This run uses the IHP SG13G2 PDK with a modified .lib file. The gates' delay, capacitance and power values were changed, so the results differ from those of the original IHP SG13G2. The other PDK files (.lef, .gds, wire RC) are unchanged.

==> config.mk <==
export PLATFORM = ihp-sg13g2
export DESIGN_NAME = clz_pipe
export DESIGN_NICKNAME = d
export VERILOG_FILES = /design/src/rtl/clz_pipe_pkg.sv /design/src/rtl/clz_node.sv /design/src/rtl/clz_pipe.sv
export SDC_FILE = /design/constraint.sdc
export NUM_CORES = 1
export LEC_CHECK = 0
export ABC_AREA = 1
export ABC_CLOCK_PERIOD_IN_PS = 3650
export BUFFER_PORTS_ARGS = -buffer_cell sg13g2_buf_2
export CAP_MARGIN = 20
export CORE_MARGIN = 20
export CORE_UTILIZATION = 35
export CTS_CLUSTER_SIZE = 6
export DETAILED_ROUTE_END_ITERATION = 10
export LIB_FILES = /design/modified/sg13g2_stdcell_typ_1p20V_25C.lib
export PLACE_DENSITY = 0.53
export SLEW_MARGIN = 20
export SYNTH_ARGS = -nofsm -noshare
export SYNTH_HDL_FRONTEND = slang
export SYNTH_SLANG_ARGS = --single-unit
==> constraint.sdc <==
create_clock -name clk -period 3.65 [get_ports clk]
set_input_delay 0.73 -clock clk [delete_from_list [all_inputs] [get_ports clk]]
set_output_delay 0.73 -clock clk [all_outputs]
set_load 0.02 [all_outputs]
==> src/rtl/clz_pipe_pkg.sv <==
// Shared definitions for the pipelined leading-bit counter.
// Mode encodings and elaboration-time helpers for stage placement.
package clz_pipe_pkg;

  localparam logic [1:0] CLZ_MODE_Z = 2'b00;
  localparam logic [1:0] CLZ_MODE_O = 2'b01;
  localparam logic [1:0] CLZ_MODE_S = 2'b10;

  function automatic int clog2(input int v);
    int r;
    r = 0;
    while ((1 << r) < v) r++;
    return r;
  endfunction

  // Tree levels packed into one register stage.
  function automatic int stage_spacing(
    input int levels,
    input int stages
  );
    return (levels + stages - 1) / stages;
  endfunction

  // Deepest tree level whose result is captured by register rank b.
  function automatic int cap_level(
    input int b,
    input int sp,
    input int levels
  );
    int top;
    top = (b + 1) * sp;
    if (top > levels) top = levels;
    return top - 1;
  endfunction

endpackage

==> src/rtl/clz_node.sv <==
// One merge node of the leading-zero tree.
// Combines the upper and lower half results into a wider count.
module clz_node #(
  parameter int W = 1
) (
  input  logic         hi_v,
  input  logic [W-1:0] hi_c,
  input  logic         lo_v,
  input  logic [W-1:0] lo_c,
  output logic         v,
  output logic [W:0]   c
);

  // Upper half empty: count spans it and continues into the lower half.
  always_comb begin
    v = hi_v | lo_v;
    c = hi_v ? {1'b0, hi_c} : {1'b1, lo_c};
  end

endmodule

==> src/rtl/clz_pipe.sv <==
// Pipelined leading zero/one/sign counter with normalised output.
// Tree levels are split across STAGES registers under one global enable.
module clz_pipe
  import clz_pipe_pkg::*;
#(
  parameter int BITS_IN  = 16,
  parameter int BITS_OUT = clog2(BITS_IN),
  parameter int STAGES   = 2
) (
  input  logic                clk,
  input  logic                rst_n,
  input  logic                in_valid,
  output logic                in_ready,
  input  logic [BITS_IN-1:0]  in_data,
  input  logic [1:0]          in_mode,
  output logic                out_valid,
  input  logic                out_ready,
  output logic [BITS_OUT:0]   out_count,
  output logic                out_found,
  output logic [BITS_IN-1:0]  out_norm
);

  localparam int BO = BITS_OUT;
  localparam int SP = stage_spacing(BO, STAGES);
  localparam int LS = (BO - 1) / SP;
  localparam logic [BO:0] CNT_FULL = (BO + 1)'(BITS_IN);
  localparam logic [BO:0] CNT_ONE  = (BO + 1)'(1);

  logic               adv;
  logic               acc;
  logic               rdy_q;
  logic [BITS_IN-1:0] x;

  assign adv      = !out_valid || out_ready;
  assign in_ready = adv && rdy_q;
  assign acc      = in_valid && in_ready;

  // Hold off acceptance until the first edge out of reset.
  always_ff @(posedge clk or negedge rst_n) begin
    if (!rst_n) rdy_q <= 1'b0;
    else        rdy_q <= 1'b1;
  end

  // Map every mode onto a plain leading-zero search.
  always_comb begin
    x = in_data;
    unique case (1'b1)
      in_mode == CLZ_MODE_O:
        x = ~in_data;
      in_mode == CLZ_MODE_S:
        x = {1'b0,
             in_data[BITS_IN-2:0] ^ in_data[BITS_IN-1:1]};
      default:
        x = in_data;
    endcase
  end

  for (genvar k = 0; k < BO; k++) begin : g_lvl
    localparam int N = BITS_IN >> (k + 1);
    logic [N-1:0]      v;
    logic [N-1:0][k:0] c;

    if (k == 0) begin : g_leaf
      for (genvar j = 0; j < N; j++) begin : g_n
        assign v[j] = x[2*j+1] | x[2*j];
        assign c[j] = !x[2*j+1];
      end
    end else begin : g_merge
      logic [2*N-1:0]        iv;
      logic [2*N-1:0][k-1:0] ic;

      if (k % SP == 0) begin : g_src_reg
        assign iv = g_reg[k/SP-1].v;
        assign ic = g_reg[k/SP-1].c;
      end else begin : g_src_comb
        assign iv = g_lvl[k-1].v;
        assign ic = g_lvl[k-1].c;
      end

      for (genvar j = 0; j < N; j++) begin : g_n
        clz_node #(
          .W (k)
        ) u_node (
          .hi_v (iv[2*j+1]),
          .hi_c (ic[2*j+1]),
          .lo_v (iv[2*j]),
          .lo_c (ic[2*j]),
          .v    (v[j]),
          .c    (c[j])
        );
      end
    end
  end

  for (genvar b = 0; b < STAGES - 1; b++) begin : g_reg
    localparam int L = cap_level(b, SP, BO);
    localparam int N = BITS_IN >> (L + 1);
    logic               vld;
    logic [BITS_IN-1:0] d;
    logic [1:0]         m;
    logic [N-1:0]       v;
    logic [N-1:0][L:0]  c;
    logic               vld_nx;
    logic [BITS_IN-1:0] d_nx;
    logic [1:0]         m_nx;
    logic [N-1:0]       v_nx;
    logic [N-1:0][L:0]  c_nx;

    if (b == 0) begin : g_in
      assign vld_nx = acc;
      assign d_nx   = in_data;
      assign m_nx   = in_mode;
    end else begin : g_prev
      assign vld_nx = g_reg[b-1].vld;
      assign d_nx   = g_reg[b-1].d;
      assign m_nx   = g_reg[b-1].m;
    end

    if (b <= LS) begin : g_tree
      assign v_nx = g_lvl[L].v;
      assign c_nx = g_lvl[L].c;
    end else begin : g_pass
      assign v_nx = g_reg[b-1].v;
      assign c_nx = g_reg[b-1].c;
    end

    // Intermediate rank: loads only when the whole pipe advances.
    always_ff @(posedge clk or negedge rst_n) begin
      if (!rst_n) begin
        vld <= 1'b0;
        d   <= '0;
        m   <= '0;
        v   <= '0;
        c   <= '0;
      end else if (adv) begin
        vld <= vld_nx;
        d   <= d_nx;
        m   <= m_nx;
        v   <= v_nx;
        c   <= c_nx;
      end
    end
  end

  logic               fvld;
  logic [BITS_IN-1:0] fd;
  logic [1:0]         fm;
  logic               fv;
  logic [BO-1:0]      fc;

  if (STAGES == 1) begin : g_fin_in
    assign fvld = acc;
    assign fd   = in_data;
    assign fm   = in_mode;
  end else begin : g_fin_reg
    assign fvld = g_reg[STAGES-2].vld;
    assign fd   = g_reg[STAGES-2].d;
    assign fm   = g_reg[STAGES-2].m;
  end

  if (LS == STAGES - 1) begin : g_fin_tree
    assign fv = g_lvl[BO-1].v[0];
    assign fc = g_lvl[BO-1].c[0];
  end else begin : g_fin_pass
    assign fv = g_reg[STAGES-2].v[0];
    assign fc = g_reg[STAGES-2].c[0];
  end

  logic [BO:0]        cnt_nx;
  logic [BITS_IN-1:0] norm_nx;

  // Final count: empty tree means full width; sign mode drops the MSB.
  always_comb begin
    cnt_nx = fv ? {1'b0, fc} : CNT_FULL;
    if (fm == CLZ_MODE_S) cnt_nx = cnt_nx - CNT_ONE;
    norm_nx = fd << cnt_nx;
  end

  // Output rank: results hold while the consumer stalls.
  always_ff @(posedge clk or negedge rst_n) begin
    if (!rst_n) begin
      out_valid <= 1'b0;
      out_count <= '0;
      out_found <= 1'b0;
      out_norm  <= '0;
    end else if (adv) begin
      out_valid <= fvld;
      out_count <= cnt_nx;
      out_found <= fv;
      out_norm  <= norm_nx;
    end
  end

endmodule

==> ihp-sg13g2_excerpts/config.mk <==
# Some lines of ihp-sg13g2/config.mk
# A value set with ?= is a default, which the design's own settings replace.
export DONT_USE_CELLS += \
sg13g2_lgcp_1 \
sg13g2_sighold \
sg13g2_slgcp_1 \
sg13g2_dfrbp_2
export IO_PLACER_V ?= Metal2
export IO_PLACER_H ?= Metal3
export MIN_ROUTING_LAYER    ?= Metal2
export MAX_ROUTING_LAYER    ?= Metal5
==> ihp-sg13g2_excerpts/tech.lef <==
# Some lines of ihp-sg13g2/lef/sg13g2_tech.lef
LAYER Metal2
  TYPE ROUTING ;
  DIRECTION VERTICAL ;
  PITCH 0.48 ;
  WIDTH 0.20 ;
END Metal2
LAYER Metal3
  TYPE ROUTING ;
  DIRECTION HORIZONTAL ;
  PITCH 0.42 ;
  WIDTH 0.20 ;
END Metal3
LAYER Metal4
  TYPE ROUTING ;
  DIRECTION VERTICAL ;
  PITCH 0.48 ;
  WIDTH 0.20 ;
END Metal4
LAYER Metal5
  TYPE ROUTING ;
  DIRECTION HORIZONTAL ;
  PITCH 0.42 ;
  WIDTH 0.20 ;
END Metal5
# Some lines of ihp-sg13g2/lef/sg13g2_stdcell.lef
SITE CoreSite
  CLASS CORE ;
  SIZE 0.48 BY 3.78 ;
END CoreSite
==> ihp-sg13g2_excerpts/setRC.tcl <==
# Some lines of ihp-sg13g2/setRC.tcl
# kohm/um and pF/um, for estimates until the routed wires are extracted.
set_layer_rc -layer Metal2 -resistance 2.53519E-03 -capacitance 1.69121E-04
set_layer_rc -layer Metal3 -resistance 1.54329E-03 -capacitance 1.82832E-04
set_layer_rc -layer Metal4 -resistance 6.31424E-04 -capacitance 1.66454E-04
set_layer_rc -layer Metal5 -resistance 6.84051E-04 -capacitance 8.57431E-05
set_wire_rc -signal -resistance 2.07259E-03 -capacitance 1.73072E-04
set_wire_rc -clock -resistance 2.48603E-03 -capacitance 1.44812E-04
==> ihp-sg13g2_excerpts/modified/cells.lib <==
/* Modified .lib (not the original IHP SG13G2 values) */
/* Excerpt of the modified library that the flow read. Cells: for some kinds of gate, the type with
   the most total area after synthesis (run 1). It also covers part of the worst setup path after
   synthesis (run 1). Some of that path's arcs have their delay table, with only the index points
   near the path's slews and loads. Further tables are examples, with their first few index points
   only. Other cells, attributes and tables are omitted. */
/* /design/modified/sg13g2_stdcell_typ_1p20V_25C.lib (modified) */
library (sg13g2_stdcell_typ_1p20V_25C) {
  delay_model : table_lookup;
  capacitive_load_unit (1,pf);
  leakage_power_unit : "1pW";
  time_unit : "1ns";
  voltage_unit : "1V";
  nom_voltage : 1.2;
  power_lut_template (POWER_7x7ds1) {
    variable_1 : input_transition_time;
    variable_2 : total_output_net_capacitance;
  }
  lu_table_template (TIMING_DELAY_7x7ds1) {
    variable_1 : input_net_transition;
    variable_2 : total_output_net_capacitance;
  }
  power_lut_template (passive_POWER_7x1ds1) {
    variable_1 : input_transition_time;
  }
  cell (sg13g2_a21oi_1) {
    area : 9.072;
    cell_leakage_power : 145.386;
    pin (Y) {
      direction : "output";
      function : "!((A1*A2)+B1)";
      timing () {
        related_pin : "A1";
        timing_sense : negative_unate;
        timing_type : combinational;
        cell_rise (TIMING_DELAY_7x7ds1) {
          index_1 ("0.0186, 0.0966, 0.174");
          index_2 ("0.001, 0.0234, 0.039");
          values ( \
            "0.0445647, 0.169768, 0.255299", \
            "0.0690154, 0.200604, 0.286538", \
            "0.0823998, 0.226529, 0.313557" \
          );
        }
      }
      internal_power () {
        related_pin : "B1";
        rise_power (POWER_7x7ds1) {
          index_1 ("0.0186, 0.0966, 0.174");
          index_2 ("0.001, 0.0234, 0.039");
          values ( \
            "0.0034615, 0.00415215, 0.00408844", \
            "0.00336975, 0.00376802, 0.00384215", \
            "0.00360745, 0.00364986, 0.0037417" \
          );
        }
      }
    }
    pin (A1) {
      direction : "input";
      capacitance : 0.00244128;
    }
    pin (A2) {
      direction : "input";
      capacitance : 0.00247009;
    }
    pin (B1) {
      direction : "input";
      capacitance : 0.00233141;
    }
  }
  cell (sg13g2_and2_1) {
    area : 9.072;
    cell_leakage_power : 199.535;
    pin (X) {
      direction : "output";
      function : "(A*B)";
      timing () {
        related_pin : "A";
        timing_sense : positive_unate;
        timing_type : combinational;
        cell_rise (TIMING_DELAY_7x7ds1) {
          index_1 ("0.0186, 0.0966");
          index_2 ("0.001, 0.0234, 0.039");
          values ( \
            "0.0716013, 0.145889, 0.193088", \
            "0.106366, 0.181705, 0.228822" \
          );
        }
      }
    }
    pin (A) {
      direction : "input";
      capacitance : 0.00188149;
    }
    pin (B) {
      direction : "input";
      capacitance : 0.00187673;
    }
  }
  cell (sg13g2_buf_1) {
    area : 7.2576;
    cell_leakage_power : 281.308;
    pin (X) {
      direction : "output";
      function : "A";
      timing () {
        related_pin : "A";
        timing_sense : positive_unate;
        timing_type : combinational;
        cell_rise (TIMING_DELAY_7x7ds1) {
          index_1 ("0.0186, 0.0966, 0.174");
          index_2 ("0.0234, 0.039, 0.0648");
          values ( \
            "0.144144, 0.198614, 0.288524", \
            "0.186535, 0.241094, 0.330862", \
            "0.213474, 0.267929, 0.357849" \
          );
        }
      }
    }
    pin (A) {
      direction : "input";
      capacitance : 0.00233129;
    }
  }
  cell (sg13g2_dfrbpq_1) {
    area : 48.9888;
    cell_leakage_power : 607.514;
    pin (Q) {
      direction : "output";
      function : "IQ";
      timing () {
        related_pin : "CLK";
        timing_sense : non_unate;
        timing_type : rising_edge;
        cell_rise (TIMING_DELAY_7x7ds1) {
          index_1 ("0.0186, 0.0966, 0.174");
          index_2 ("0.001, 0.0234, 0.039");
          values ( \
            "0.140681, 0.1994, 0.238385", \
            "0.174495, 0.233732, 0.272821", \
            "0.197597, 0.256725, 0.295804" \
          );
        }
      }
    }
    pin (CLK) {
      direction : "input";
      capacitance : 0.00213265;
      internal_power () {
        rise_power (passive_POWER_7x1ds1) {
          index_1 ("0.0186, 0.0966");
          values ( \
            "0.013698, 0.013219" \
          );
        }
      }
    }
    pin (D) {
      direction : "input";
      capacitance : 0.00109311;
    }
    pin (RESET_B) {
      direction : "input";
      capacitance : 0.00391673;
    }
    ff (IQ,IQN) {
      clear : "RESET_B'";
      clocked_on : "CLK";
      next_state : "D";
    }
  }
  cell (sg13g2_inv_1) {
    area : 5.4432;
    cell_leakage_power : 75.6038;
    pin (Y) {
      direction : "output";
      function : "!(A)";
      timing () {
        related_pin : "A";
        timing_sense : negative_unate;
        timing_type : combinational;
        cell_rise (TIMING_DELAY_7x7ds1) {
          index_1 ("0.0186, 0.0966");
          index_2 ("0.001, 0.0234, 0.039");
          values ( \
            "0.0203591, 0.0840479, 0.126856", \
            "0.0394351, 0.126105, 0.170619" \
          );
        }
      }
    }
    pin (A) {
      direction : "input";
      capacitance : 0.00298215;
    }
  }
  cell (sg13g2_mux2_1) {
    area : 18.144;
    cell_leakage_power : 367.045;
    pin (X) {
      direction : "output";
      function : "(!S*A0)+(S*A1)";
      timing () {
        related_pin : "A0";
        timing_sense : positive_unate;
        timing_type : combinational;
        cell_rise (TIMING_DELAY_7x7ds1) {
          index_1 ("0.0186, 0.0966");
          index_2 ("0.001, 0.0234");
          values ( \
            "0.0769849, 0.1458", \
            "0.111591, 0.18073" \
          );
        }
      }
    }
    pin (A0) {
      direction : "input";
      capacitance : 0.00300299;
    }
    pin (A1) {
      direction : "input";
      capacitance : 0.00311538;
    }
    pin (S) {
      direction : "input";
      capacitance : 0.00545433;
    }
  }
  cell (sg13g2_nand2_1) {
    area : 7.2576;
    cell_leakage_power : 183.615;
    pin (Y) {
      direction : "output";
      function : "!(A*B)";
      timing () {
        related_pin : "A";
        timing_sense : negative_unate;
        timing_type : combinational;
        cell_rise (TIMING_DELAY_7x7ds1) {
          index_1 ("0.0186, 0.0966, 0.174");
          index_2 ("0.001, 0.0234");
          values ( \
            "0.0263529, 0.100758", \
            "0.0506985, 0.150235", \
            "0.062848, 0.189437" \
          );
        }
      }
      internal_power () {
        related_pin : "B";
        rise_power (POWER_7x7ds1) {
          index_1 ("0.0186, 0.0966");
          index_2 ("0.001, 0.0234, 0.039");
          values ( \
            "0.00312658, 0.00336306, 0.0033235", \
            "0.00288207, 0.00314487, 0.0031532" \
          );
        }
      }
    }
    pin (A) {
      direction : "input";
      capacitance : 0.00213559;
    }
    pin (B) {
      direction : "input";
      capacitance : 0.00220381;
    }
  }
  cell (sg13g2_nor2_1) {
    area : 7.2576;
    cell_leakage_power : 122.727;
    pin (Y) {
      direction : "output";
      function : "!(A+B)";
    }
    pin (A) {
      direction : "input";
      capacitance : 0.00243254;
    }
    pin (B) {
      direction : "input";
      capacitance : 0.00233525;
    }
  }
  cell (sg13g2_nor2b_1) {
    area : 9.072;
    pin (Y) {
      direction : "output";
      function : "!(A+!B_N)";
      timing () {
        related_pin : "A";
        timing_sense : negative_unate;
        timing_type : combinational;
        cell_rise (TIMING_DELAY_7x7ds1) {
          index_1 ("0.0186, 0.0966, 0.174");
          index_2 ("0.001, 0.0234, 0.039");
          values ( \
            "0.0490976, 0.233642, 0.358976", \
            "0.0809732, 0.28267, 0.408164", \
            "0.0981567, 0.329155, 0.456628" \
          );
        }
        cell_fall (TIMING_DELAY_7x7ds1) {
          index_1 ("0.0966, 0.174");
          index_2 ("0.001, 0.0234");
          values ( \
            "0.0598801, 0.166505", \
            "0.075729, 0.214269" \
          );
        }
      }
    }
    pin (A) {
      direction : "input";
      capacitance : 0.00233878;
    }
    pin (B_N) {
      direction : "input";
      capacitance : 0.00181274;
    }
  }
  cell (sg13g2_o21ai_1) {
    area : 9.072;
    cell_leakage_power : 202.624;
    pin (Y) {
      direction : "output";
      function : "!((A1+A2)*B1)";
      timing () {
        related_pin : "A1";
        timing_sense : negative_unate;
        timing_type : combinational;
        cell_rise (TIMING_DELAY_7x7ds1) {
          index_1 ("0.0186, 0.0966");
          index_2 ("0.001, 0.0234");
          values ( \
            "0.0828835, 0.277297", \
            "0.118232, 0.31748" \
          );
        }
      }
    }
    pin (A1) {
      direction : "input";
      capacitance : 0.00310183;
    }
    pin (A2) {
      direction : "input";
      capacitance : 0.00307335;
    }
    pin (B1) {
      direction : "input";
      capacitance : 0.00295286;
    }
  }
  cell (sg13g2_tiehi) {
    area : 7.2576;
    cell_leakage_power : 71.4213;
    pin (L_HI) {
      direction : "output";
      function : "1";
    }
  }
  cell (sg13g2_xnor2_1) {
    area : 14.5152;
    cell_leakage_power : 229.825;
    pin (Y) {
      direction : "output";
      function : "!(A^B)";
      timing () {
        related_pin : "A";
        timing_sense : non_unate;
        timing_type : combinational;
        cell_rise (TIMING_DELAY_7x7ds1) {
          index_1 ("0.0186, 0.0966, 0.174");
          index_2 ("0.001, 0.0234, 0.039");
          values ( \
            "0.0805062, 0.275894, 0.408994", \
            "0.121268, 0.323503, 0.457141", \
            "0.14659, 0.364623, 0.499416" \
          );
        }
      }
    }
    pin (A) {
      direction : "input";
      capacitance : 0.00460987;
    }
    pin (B) {
      direction : "input";
      capacitance : 0.00417241;
    }
  }
}
Results with the modified .lib:
---- Use of the excerpt's cells after synthesis (run 1) ----
cells by type
  cell                           count  area (µm²)
  dfrbpq_1                       55     2694.4
  nand2_1                        90     653.2
  a21oi_1                        53     480.8
  o21ai_1                        30     272.2
  nor2_1                         28     203.2
  inv_1                          37     201.4
  mux2_1                         7      127.0
  buf_1                          13     94.3
  xnor2_1                        6      87.1
  nor2b_1                        6      54.4
  and2_1                         1      9.1
  tiehi                          1      7.3
  types not in the excerpt (15)  97     988.6
  total                          424    5872.9

---- Worst setup path after synthesis (run 1), arc by arc ----
Ideal clock, no wire load.
start of the path
  path type ............................... input to output
  input arrival ........................... 0.7300 ns
arc by arc
  cell     arc   edge in and out  input transition (ns)  fanout  load capacitance (pF)  cell delay (ns)
  nor2b_1  A->Y  fall->rise       0.0000                 3       0.0078                 0.0962
  buf_1    A->X  rise->rise       0.1151                 10      0.0269                 0.2052
  nor2b_1  A->Y  rise->fall       0.1478                 2       0.0221                 0.1907
end of the path
  arrival ................................. 1.2221 ns
  data required time ...................... 2.9200 ns
  slack ................................... 1.6979 ns

Results with the modified .lib:
==> summary.md, run 1 <==
| Metric | Value |
|---|---|
| Metal2 wire length | `5.82 mm` |
| RSZ-0062 raised after global routing | `false` |
| CTS max path bufs | `2` |
| Number of H-tree levels | `3` |
| CP Data Arrival Time | `around 1.4 ns` |
| Hold Buf Count CTS | `0` |
| Slew HR | `about nine tenths` |
| Crit end category | `output port` |
| Reg2reg setup slack | `between 1.5 and 2 ns` |
| Tot Pwr | `2.09 mW` |
| Count of state elements after synthesis | `55` |
| Ys flop type | `dfrbpq_1` |
| Post-Synthesis Net Count | `between 400 and 500` |
| Reg-to-Reg End | `out_norm[8]` |
| Metal4 WL | `about 230 microns` |
| Worst setup path end | `in_ready` |
| Tap Count | `0` |
| Die area | `around 0.029 sq mm` |
| Reg clk slew, reported paths | `~0.06 ns` |
| Post-DRT Antenna Nets | `0` |
| CTS Sinks | `55` |
| Highest metal used | `Metal5` |
| Buf+Inv Stages, Crit Path | `2` |
| Net Sw Power | `approximately 440 uW` |
| Logic pwr share | `between 20% and 30%` |
| Vias in the first global route | `~3000` |
| First-pass GRT wire length | `between 15 and 20 mm` |
| Peak fanout along the critical path | `6` |
| Slew @ Worst Pin | `~0.27 ns` |
| Final setup fails | `0` |
| Fraction of layout cells with a size suffix above 1 | `between 10% and 20%` |
| IO Pins | `between 40 and 50` |
| Largest family of logic cells by synthesized area | `simple AND/OR/NAND/NOR gates` |
| TritonCTS clock tree | `built` |
| Design Area, Final | `0.00649 sq mm` |
| Pins over their fanout limit | `0` |
| Post-DP Area | `0.00636 sq mm` |
| Setup WS pre-CTS | `around 1.5 ns` |
| Int Power | `1.65 mW` |
| CP required | `slightly below 3 ns` |
| Routed vias/inst | `roughly 5.9` |
| Skew-Pair Late Insertion Delay | `around 0.31 ns` |
| Overall Global Routing Usage | `5.65%` |
| Worst min-delay path class | `flop to flop` |
| WL Metal3 | `around 5.5 mm` |
| Worst Hold Path Cells | `2` |
| Levels on crit path | `4` |
| Critical path class | `input pin to output port` |
| Total leakage power | `between 800 and 900 nW` |
| Area share of and/or/nand/nor cells after synthesis | `26.8%` |
| Tcrit/Tclk final | `56.9%` |
| First-pass DRT Iterations | `4` |
| Status | `completed` |
| Initial Utilization | `a little over a third` |
| Slowest cell on the critical path | `nor2b_1` |
| Routability Congestion | `0.493` |
| Clk pwr share | `between 10% and 20%` |
| Antenna violations before repair | `0` |
| Slew Viols, Final | `0` |
| Max Cap Violations | `0` |
| Average wire per standard cell | `between 20 and 25 microns` |
| Switching portion of total power | `between 20% and 30%` |
| Pin count of the biggest net entering global routing | `9` |
| Total number of vias | `approximately 2900` |
| Mapped Area | `0.00587 sq mm` |
| Core area | `~0.016 sq mm` |
| PwrDens | `321 mW/mm^2` |
| Fin worst setup slack | `between 1.5 and 2 ns` |
| Seq pwr share | `about 60%` |
| Hold slack | `0.268 ns` |
| Die Width | `around 170 microns` |
| Resized Gates After CTS | `0` |
| Startpoint types | `input pin` |
| CTS Buf Count | `9` |
| Root buffer cell | `buf_4` |
| Number of library cell types mapped by synthesis | `27` |
| DRC Markers | `0` |
| Final nets | `between 500 and 600` |
| Post-synthesis sequential area ratio | `45.9%` |
| Reg-to-reg critical path startpoint | `g_lvl[2].g_merge.iv[3]` |
| Number of synthesis warnings | `1` |
| Post-route minimum period | `between 2 and 2.5 ns` |
| Setup TNS | `0 ns` |
| Iter 0 DRT Violations | `140` |
| Num rows | `33` |
| IO Port Bufs | `45` |
| Final WL | `11.5 mm` |
| Post-CTS Repair Setup Buffers | `0` |
| Critical path, cell by cell | `buf_2 -> nor2b_1 -> nor2b_1 -> buf_2` |
| Worst r2r path cells | `13` |
| Hpwl dp | `9.46 mm` |
| Worst clock skew | `0.00663 ns` |
| Post-synthesis mux area share | `under 10%` |
| Synth Instances | `about 420` |
| GRT overflow | `0` |
| Post-synthesis xor/xnor area fraction | `between 2 and 2.5%` |
| Crit-path max cell delay | `between 0.2 and 0.25 ns` |
| Die Y | `between 150 and 200 microns` |
| Synthesized area per cell | `roughly 14 sq um` |
| Final Hold Viols | `0` |
| Fmax | `between 400 and 500 MHz` |
| Critical path origin | `out_ready` |
| Maximum vdd drop | `approximately 8000 uV` |
| Ant. Diodes | `0` |
| Area grow syn2layout | `10.6%` |
| Crit path max-delay family | `simple AND/OR/NAND/NOR gates` |
| Compound-cell area share of the yosys netlist | `15.2%` |
## how the worst min path moves through the flow
stage	startpoint	slack, ns	end
floorplan	fd[15]	0.24	fd[15]
global placement	fm[1]	0.26	fm[1]
detailed placement	fm[1]	0.26	fm[1]
CTS	fm[1]	0.27	fm[1]
global route	fd[13]	0.29	fd[13]
finish	fm[1]	0.27	fm[1]
## through the flow
step	util, %	std cells
3_3_place_gp	39.5	485
4_1_cts	40.3	495
6_report	40.3	495
3_5_place_dp	39.5	485
2_1_floorplan	-	424
5_1_grt	40.3	495
## final cells by class
class                   count  area (sq um)
fillers                  1054          9610
inverters                  43           252
flip-flops and latches     55          2690
tie cells                   1          7.26
multi-input cells         306          2740
clock buffers              10           138
repair buffers             80           662
## cells by family (layout without fill, tap and decap cells)
family / Yosys count / in the layout
DFF: 55 / 55
xor gates and xnor gates: 10 / 10
buffers and inverters: 62 / 133
and+or+nand+nor: 194 / 194
other: 1 / 1
muxes: 7 / 7
AOI/OAI and AO/OA: 95 / 95
## cells in the mapped netlist (2+ instances only)
master | n | share of area [%]
xor2_1 | 4 | 0.99
a21oi_1 | 53 | 8.2
nor2_1 | 28 | 3.5
nand2b_1 | 5 | 0.77
o21ai_1 | 30 | 4.6
nor2_2 | 4 | 0.74
xnor2_1 | 6 | 1.5
inv_1 | 37 | 3.4
inv_2 | 4 | 0.49
buf_1 | 13 | 1.6
a21o_1 | 4 | 0.87
nand2_2 | 10 | 1.9
nand2_1 | 90 | 11
buf_2 | 2 | 0.31
buf_4 | 3 | 0.74
inv_4 | 2 | 0.37
nor2b_1 | 6 | 0.93
dfrbpq_1 | 55 | 46
nand3_1 | 48 | 7.4
a22oi_1 | 7 | 1.3
mux2_1 | 7 | 2.2
## per-layer routing
layer / GRT usage, % / vias up
Metal1: - / 1577
Metal2: 13.5 / 1299
Metal3: 9.54 / 56
Metal4: 0 / 4
Metal5: 0 / -
## state kept, by name, indices dropped and copies added, names as in the netlist, 2 cells and up
name / flops
g_lvl.g_merge.ic: 8
g_lvl.g_merge.iv: 4
out_norm: 16
fm: 2
out_count: 5
fd: 16
## power groups by stage
| stage | Clock, mW | Sequential (mW) | Combinational (mW) |
|---|---|---|---|
| 2_1_floorplan | 0 | 1.31 | 0.333 |
| 3_3_place_gp | 0 | 1.26 | 0.579 |
| 3_5_place_dp | 0 | 1.26 | 0.579 |
| 4_1_cts | 0.276 | 1.25 | 0.581 |
| 5_1_grt | 0.298 | 1.26 | 0.639 |
| 6_report | 0.267 | 1.25 | 0.575 |
## worst register-to-register path: cells and delay by family, from the launching register on
| family | cells | stage delay (ns) |
|---|---|---|
| and+or+nand+nor | 6 | 0.75 |
| buffers and inverters | 4 | 0.61 |
| AOI/OAI and AO/OA | 3 | 0.26 |
| DFF | 1 | 0.22 |
## placed cells by master (no fill, tap or decap)
master,synthesis,routed
nor2_2,4,4
buf_2,2,45
a21o_1,4,4
nand2b_1,5,5
nand3_1,48,48
buf_4,3,9
mux2_1,7,7
o21ai_1,30,30
and2_1,1,1
dfrbpq_1,55,55
inv_2,4,4
nor2b_1,6,6
nor3_1,1,1
a22oi_1,7,7
a21oi_1,53,53
inv_1,37,37
xnor2_1,6,6
a21oi_2,1,1
xor2_1,4,4
tiehi,1,1
nand4_1,1,1
inv_4,2,2
nand2_2,10,10
nand2_1,90,90
buf_1,13,36
nor2_1,28,28
Note: power is estimated with default switching activity, not from simulation.
==> run 2: changes to the inputs <==
--- a/config.mk
+++ b/config.mk
@@ -6,7 +6,7 @@
 export NUM_CORES = 1
 export LEC_CHECK = 0
 export ABC_AREA = 1
-export ABC_CLOCK_PERIOD_IN_PS = 3650
+export ABC_CLOCK_PERIOD_IN_PS = 1800
 export BUFFER_PORTS_ARGS = -buffer_cell sg13g2_buf_2
 export CAP_MARGIN = 20
 export CORE_MARGIN = 20
@@ -14,7 +14,7 @@
 export CTS_CLUSTER_SIZE = 6
 export DETAILED_ROUTE_END_ITERATION = 10
 export LIB_FILES = /design/modified/sg13g2_stdcell_typ_1p20V_25C.lib
-export PLACE_DENSITY = 0.53
+export PLACE_DENSITY = 0.55
 export SLEW_MARGIN = 20
 export SYNTH_ARGS = -nofsm -noshare
 export SYNTH_HDL_FRONTEND = slang
==> constraint.sdc (replaced) <==
create_clock -name clk -period 1.8 [get_ports clk]
set_input_delay 0.36 -clock clk [delete_from_list [all_inputs] [get_ports clk]]
set_output_delay 0.36 -clock clk [all_outputs]
set_load 0.02 [all_outputs]
Results with the modified .lib:
==> summary.md, run 2 (synthesis results as in run 1) <==
| Metric | Value |
|---|---|
| Fin worst setup slack | `0.156 ns (-1.42 ns)` |
| Total leakage power | `797 nW (-0.71%)` |
| Number of H-tree levels | `3 (unchanged)` |
| Worst Hold Path Cells | `3 (+1)` |
| Setup TNS | `0 ns (unchanged)` |
| Skew-Pair Late Insertion Delay | `0.31 ns (about the same)` |
| Startpoint types | `flop` |
| Commonest non-fill, non-tap cell in the layout | `nand2_1` |
| FILL cells | `1063 (+0.85%)` |
| Most frequent cells in the layout | `nand2_1 (90), dfrbpq_1 (55), a21oi_1 (53)` |
| Reg clk slew, reported paths | `0.06 ns (about the same)` |
| Status | `completed` |
| Metal4 WL | `156 microns (-32%)` |
| Maximum vdd drop | `16000 uV (+99%)` |
| Pin count of the biggest net entering global routing | `9 (unchanged)` |
| Final Hold Viols | `0 (unchanged)` |
| Pins over their fanout limit | `0 (unchanged)` |
| Routed vias/inst | `5.85 (-1.4%)` |
| Crit-path max cell delay | `0.21 ns (about the same)` |
| Hpwl dp | `9.71 mm (+2.7%)` |
| First-pass DRT Iterations | `4 (unchanged)` |
| Peak fanout along the critical path | `8 (+2)` |
| CP required | `2.00 ns (-0.92 ns)` |
| Die area | `0.0287 sq mm (unchanged)` |
| Antenna violations before repair | `0 (unchanged)` |
| GRT overflow | `0 (unchanged)` |
| Post-DRT Antenna Nets | `0 (unchanged)` |
| PwrDens | `647 mW/mm^2 (+100%)` |
| Metal2 wire length | `6.19 mm (+6.3%)` |
| RSZ-0062 raised after global routing | `false` |
| IO Port Bufs | `45 (unchanged)` |
| Critical path, cell by cell | `nor2_2 -> nand3_1 -> inv_2 -> a21oi_2 -> nor2_2 -> nand2_2 -> nand2_1 -> nand2_2 -> buf_2 -> a21oi_1 -> a21oi_1 -> a21oi_1 -> a21oi_1` |
| WL Metal3 | `5.43 mm (-0.46%)` |
| Area grow syn2layout | `12.4%` |
| Fraction of layout cells with a size suffix above 1 | `16.6% (+1.4 points)` |
| Iter 0 DRT Violations | `96 (-31%)` |
| Routability Congestion | `0.498 (+0.91%)` |
| Post-route minimum period | `~1.6 ns` |
| Fmax | `a little over 600 MHz` |
| Slew Viols, Final | `0 (unchanged)` |
| Ant. Diodes | `0 (unchanged)` |
| Worst r2r path cells | `13 (unchanged)` |
| Multi-input combinational cell area | `0.00274 sq mm (unchanged)` |
| Crit end category | `flop` |
| Tot Pwr | `4.28 mW (+100%)` |
| Die Width | `170 microns (unchanged)` |
| DRC Markers | `0 (unchanged)` |
| Hold Buf Count CTS | `0 (unchanged)` |
| Slew HR | `87.2% (-2.2 points)` |
| Die Y | `170 microns (unchanged)` |
| Final setup fails | `0 (unchanged)` |
| Reg area | `0.00269 sq mm (unchanged)` |
| Root buffer cell | `buf_4` |
| Total number of vias | `2958 (+0.75%)` |
| Vias in the first global route | `3084 (+1.5%)` |
| Worst min-delay path class | `input pin to flop` |
| IO Pins | `46 (unchanged)` |
| Buf+Inv Stages, Crit Path | `2 (unchanged)` |
| Overall Global Routing Usage | `5.80% (+0.15 points)` |
| Slew @ Worst Pin | `0.322 ns (+0.0552 ns)` |
| Average wire per standard cell | `23.3 microns (about the same)` |
| Slowest cell on the critical path | `dfrbpq_1` |
| CTS max path bufs | `2 (unchanged)` |
| Crit path max-delay family | `simple AND/OR/NAND/NOR gates` |
| CP Data Arrival Time | `1.84 ns (+0.49 ns)` |
| Initial Utilization | `36.5% (unchanged)` |
| Tap Count | `0 (unchanged)` |
| Num rows | `33 (unchanged)` |
| Core area | `0.0161 sq mm (unchanged)` |
| Worst clock skew | `0.00861 ns (+0.00198 ns)` |
| CTS Sinks | `55 (unchanged)` |
| Critical path class | `flop to flop` |
| Final WL | `11.8 mm (+2.3%)` |
| Tcrit/Tclk final | `roughly nine tenths` |
| TritonCTS clock tree | `built` |
| Max Cap Violations | `0 (unchanged)` |
| Most used cell, CP | `a21oi_1` |
| Final nets | `529 (+2.1%)` |
| Setup WS pre-CTS | `0.167 ns (-1.37 ns)` |
| Levels on crit path | `13 (+9)` |
| First-pass GRT wire length | `18.8 mm (+2.2%)` |
| CTS Buf Count | `9 (unchanged)` |
## run 2: cell types whose count changed in the layout (fill, tap and decap cells not counted)
cell,delta
buf_1,+3
buf_2,+7
buf_8,+1
inv_1,-1
inv_2,+1
## run 2: through the flow
stage                     util (%)  area [sq um]  instances  hold slack, ns
after detailed placement      39.9          6430        492           0.262
after floorplan                  -          5870        424           0.240
after CTS                     40.8          6570        502           0.231
after global placement        39.9          6430        492           0.264
final                         41.0          6600        506           0.256
after global routing          41.0          6600        506           0.227
## run 2: tightest hold or removal path, cell delays in order
cell	delay [ns]
buf_2	0.07
nand2_1	0.05
o21ai_1	0.05
## run 2: worst paths after layout
check	from	slack, ns	end
worst min-delay path	in_valid	0.26	fvld
min in group asynchronous	rst_n	0.41	out_norm[0]
worst max register to register	g_lvl[2].g_merge.iv[3]	0.16	out_norm[12]
worst max-delay path	g_lvl[2].g_merge.iv[3]	0.16	out_norm[12]
worst min register to register	fvld	0.27	out_valid
max in group asynchronous	rst_n	0.97	g_lvl[2].g_merge.ic[1]
## run 2: where the power goes
group          switching (mW)  internal (mW)
sequential             0.0833           2.44
clock                   0.221          0.314
combinational           0.589          0.624
total                   0.893           3.38
## run 2: final cells by class
class | instances | share of cell area (%)
flip-flops and latches | 55 | 40.8
tie cells | 1 | 0.110
clock buffers | 10 | 2.09
inverters | 43 | 3.85
multi-input cells | 306 | 41.5
repair buffers | 91 | 11.7
## run 2: timing repair
action | CTS | global route
endpoints found under the hold margin | 0 | 0
setup buffers | 0 | 4
gates resized for setup | 0 | 4
endpoints found under the setup margin | 0 | 13
## run 2: metal layers
| layer | vias to the layer above | GRT usage (%) | share of wire (%) |
|---|---|---|---|
| Metal3 | 33 | 9.55 | 46 |
| Metal5 | - | 0 | 0 |
| Metal1 | 1595 | - | - |
| Metal4 | 0 | 0.0480 | 1.3 |
| Metal2 | 1330 | 14.1 | 53 |
==> run 3: changes to the inputs <==
--- a/config.mk
+++ b/config.mk
@@ -6,15 +6,15 @@
 export NUM_CORES = 1
 export LEC_CHECK = 0
 export ABC_AREA = 1
-export ABC_CLOCK_PERIOD_IN_PS = 1800
+export ABC_CLOCK_PERIOD_IN_PS = 2000
 export BUFFER_PORTS_ARGS = -buffer_cell sg13g2_buf_2
 export CAP_MARGIN = 20
 export CORE_MARGIN = 20
-export CORE_UTILIZATION = 35
+export CORE_UTILIZATION = 55
 export CTS_CLUSTER_SIZE = 6
 export DETAILED_ROUTE_END_ITERATION = 10
 export LIB_FILES = /design/modified/sg13g2_stdcell_typ_1p20V_25C.lib
-export PLACE_DENSITY = 0.55
+export PLACE_DENSITY = 0.78
 export SLEW_MARGIN = 20
 export SYNTH_ARGS = -nofsm -noshare
 export SYNTH_HDL_FRONTEND = slang
==> constraint.sdc (replaced) <==
create_clock -name clk -period 2 [get_ports clk]
set_input_delay 0.4 -clock clk [delete_from_list [all_inputs] [get_ports clk]]
set_output_delay 0.4 -clock clk [all_outputs]
set_load 0.02 [all_outputs]
Results with the modified .lib:
==> summary.md, run 3 (synthesis results as in run 1) <==
| Metric | Value |
|---|---|
| Status | `completed` |
| Slowest cell on the critical path | `dfrbpq_1` |
| Metal2 GRT Util | `18.7% (+4.5 points)` |
| Metal4 Track Usage GR | `0.0461% (-0.0019 points)` |
| Crit-path max cell delay | `0.20 ns (about the same)` |
| Final nets | `531 (+0.38%)` |
| Total leakage power | `351 nW (-56%)` |
| Core area | `0.0101 sq mm (-37%)` |
| PwrDens | `577 mW/mm^2 (-11%)` |
| Most used cell, CP | `nand2_1` |
| Pins over their fanout limit | `0 (unchanged)` |
| Initial Utilization | `58.2% (+22 points)` |
| Fraction of layout cells with a size suffix above 1 | `15.2% (-1.4 points)` |
| Root buffer cell | `buf_4` |
| Hold Buf Count CTS | `0 (unchanged)` |
| Max Cap Violations | `0 (unchanged)` |
| Final Hold Viols | `0 (unchanged)` |
| Post-CTS Repair Setup Buffers | `0 (unchanged)` |
| GRT overflow | `0 (unchanged)` |
| Skew-Pair Late Insertion Delay | `0.30 ns (about the same)` |
| Iter 0 DRT Violations | `174 (+81%)` |
| CP Data Arrival Time | `1.84 ns (about the same)` |
| Worst clock skew | `0.00451 ns (-0.00410 ns)` |
| Reg area | `0.00269 sq mm (unchanged)` |
| Ant. Diodes | `0 (unchanged)` |
| Tap Count | `0 (unchanged)` |
| Metal3 usage | `12.3% (+2.7 points)` |
| Critical path, cell by cell | `nor2_2 -> inv_1 -> nand2_1 -> nand2_1 -> nand2_1 -> nand2_2 -> nand2_1 -> nand2_2 -> inv_4 -> buf_1 -> nand2_1 -> nand3_1 -> nand3_1 -> a21oi_1` |
| Post-route minimum period | `1.65 ns (+0.00359 ns)` |
| Most frequent cells in the layout | `nand2_1 (90), dfrbpq_1 (55), a21oi_1 (53)` |
| Critical path class | `flop to flop` |
| Post-DRT Antenna Nets | `0 (unchanged)` |
| Buf+Inv Stages, Crit Path | `3 (+1)` |
| Average wire per standard cell | `21.4 microns (-8.0%)` |
| Total number of vias | `3002 (+1.5%)` |
| First-pass DRT Iterations | `5 (+1)` |
| CTS Sinks | `55 (unchanged)` |
| Seq pwr share | `59.8% (+0.7 points)` |
| Slew @ Worst Pin | `0.316 ns (-0.00591 ns)` |
| Overall Global Routing Usage | `7.55% (+1.8 points)` |
| Antenna violations before repair | `0 (unchanged)` |
| Area grow syn2layout | `12.2%` |
| Maximum vdd drop | `5550 uV (-65%)` |
| Logic pwr share | `27.9% (-0.5 points)` |
| Multi-input combinational cell area | `0.00274 sq mm (unchanged)` |
| Resized Gates After CTS | `0 (unchanged)` |
| IO Pins | `46 (unchanged)` |
| Setup TNS | `0 ns (unchanged)` |
| Die Y | `143 microns (-15%)` |
| Fmax | `607 MHz (-0.22%)` |
| Routed vias/inst | `5.91 (+1.1%)` |
| TritonCTS clock tree | `built` |
| DRC Markers | `0 (unchanged)` |
| Post-DP Area | `0.00645 sq mm (+0.37%)` |
| Pin count of the biggest net entering global routing | `9 (unchanged)` |
| Net Sw Power | `776 uW (-13%)` |
| Startpoint types | `flop` |
| Crit path max-delay family | `simple AND/OR/NAND/NOR gates` |
| Worst min-delay path class | `flop to flop` |
| Slew Viols, Final | `0 (unchanged)` |
| First-pass GRT wire length | `17.6 mm (-6.4%)` |
| Routability Congestion | `0.522 (+4.9%)` |
| RSZ-0062 raised after global routing | `false` |
| Tcrit/Tclk final | `82.4% (-9.0 points)` |
| Final WL | `10.9 mm (-7.7%)` |
| Hpwl dp | `9.06 mm (-6.8%)` |
| Die Width | `143 microns (-15%)` |
| Peak fanout along the critical path | `8 (unchanged)` |
| Num rows | `26 (-21%)` |
| Int Power | `3.02 mW (-11%)` |
| Crit end category | `flop` |
| CTS max path bufs | `2 (unchanged)` |
| GRT Max-Usage Layer | `Metal2` |
| Slew HR | `87.4% (+0.24 points)` |
| Commonest non-fill, non-tap cell in the layout | `nand2_1` |
| Switching portion of total power | `20.4% (-0.46 points)` |
| Final setup fails | `0 (unchanged)` |
| Clk pwr share | `12.4% (about the same)` |
| IO Port Bufs | `45 (unchanged)` |
| CP required | `2.19 ns (+0.19 ns)` |
| Design Area, Final | `0.00659 sq mm (-0.19%)` |
| Reg clk slew, reported paths | `0.06 ns (about the same)` |
| FILL cells | `522 (-51%)` |
| Number of H-tree levels | `3 (unchanged)` |
| CTS Buf Count | `9 (unchanged)` |
| Vias in the first global route | `3076 (-0.26%)` |
| Die area | `0.0205 sq mm (-29%)` |
## run 3: cell types whose count changed in the layout (fill, tap and decap cells not counted), sizes merged
cell,change
buf,+2
## run 3: layer usage
metal	vias up	wire (microns)	share of wire, %
Metal3	62	4830	44
Metal1	1603	-	-
Metal4	0	433	4.0
Metal5	-	0	0
Metal2	1337	5610	52
## run 3: area by class of cell
class	count	share of cell area, %
inverters	43	3.83
tie cells	1	0.110
multi-input cells	306	41.6
clock buffers	10	2.09
flip-flops and latches	55	40.9
repair buffers	93	11.5
## run 3: worst paths after layout
check,slack [ns],endpoint,cells after the start,startpoint
worst min-delay path,0.27,fm[1],2,fm[1]
worst min register to register,0.27,fm[1],2,fm[1]
worst max-delay path,0.35,out_norm[15],14,g_lvl[2].g_merge.iv[3]
min in group asynchronous,0.30,g_lvl[2].g_merge.ic[2],1,rst_n
worst max register to register,0.35,out_norm[15],14,g_lvl[2].g_merge.iv[3]
max in group asynchronous,1.09,out_norm[14],3,rst_n
## run 3: power groups by stage
stage | combinational [mW] | sequential, mW | clock, mW
floorplan | 0.607 | 2.38 | 0
global placement | 1.05 | 2.29 | 0
detailed placement | 1.06 | 2.30 | 0
CTS | 1.07 | 2.27 | 0.484
global route | 1.17 | 2.29 | 0.521
finish | 1.06 | 2.27 | 0.470
## run 3: worst register-to-register path: stages, from the launching register on
cell and delay, ns:
dfrbpq_1 0.20, nor2_2 0.14, inv_1 0.06, nand2_1 0.07
nand2_1 0.07, nand2_1 0.05, nand2_2 0.13, nand2_1 0.08
nand2_2 0.13, inv_4 0.06, buf_1 0.17, nand2_1 0.11
nand3_1 0.09, nand3_1 0.11, a21oi_1 0.09
## run 3: metrics by stage
stage / hold WS, ns / cells / setup WS (ns) / total power, mW / utilization (%)
after detailed placement: 0.259 / 498 / 0.312 / 3.36 / 63.9
final: 0.269 / 508 / 0.352 / 3.80 / 65.3
after global placement: 0.257 / 498 / 0.318 / 3.35 / 63.9
after global routing: 0.270 / 508 / 0.154 / 3.98 / 65.3
after floorplan: 0.240 / 424 / 0.525 / 2.99 / -
after CTS: 0.272 / 508 / 0.367 / 3.83 / 65.3
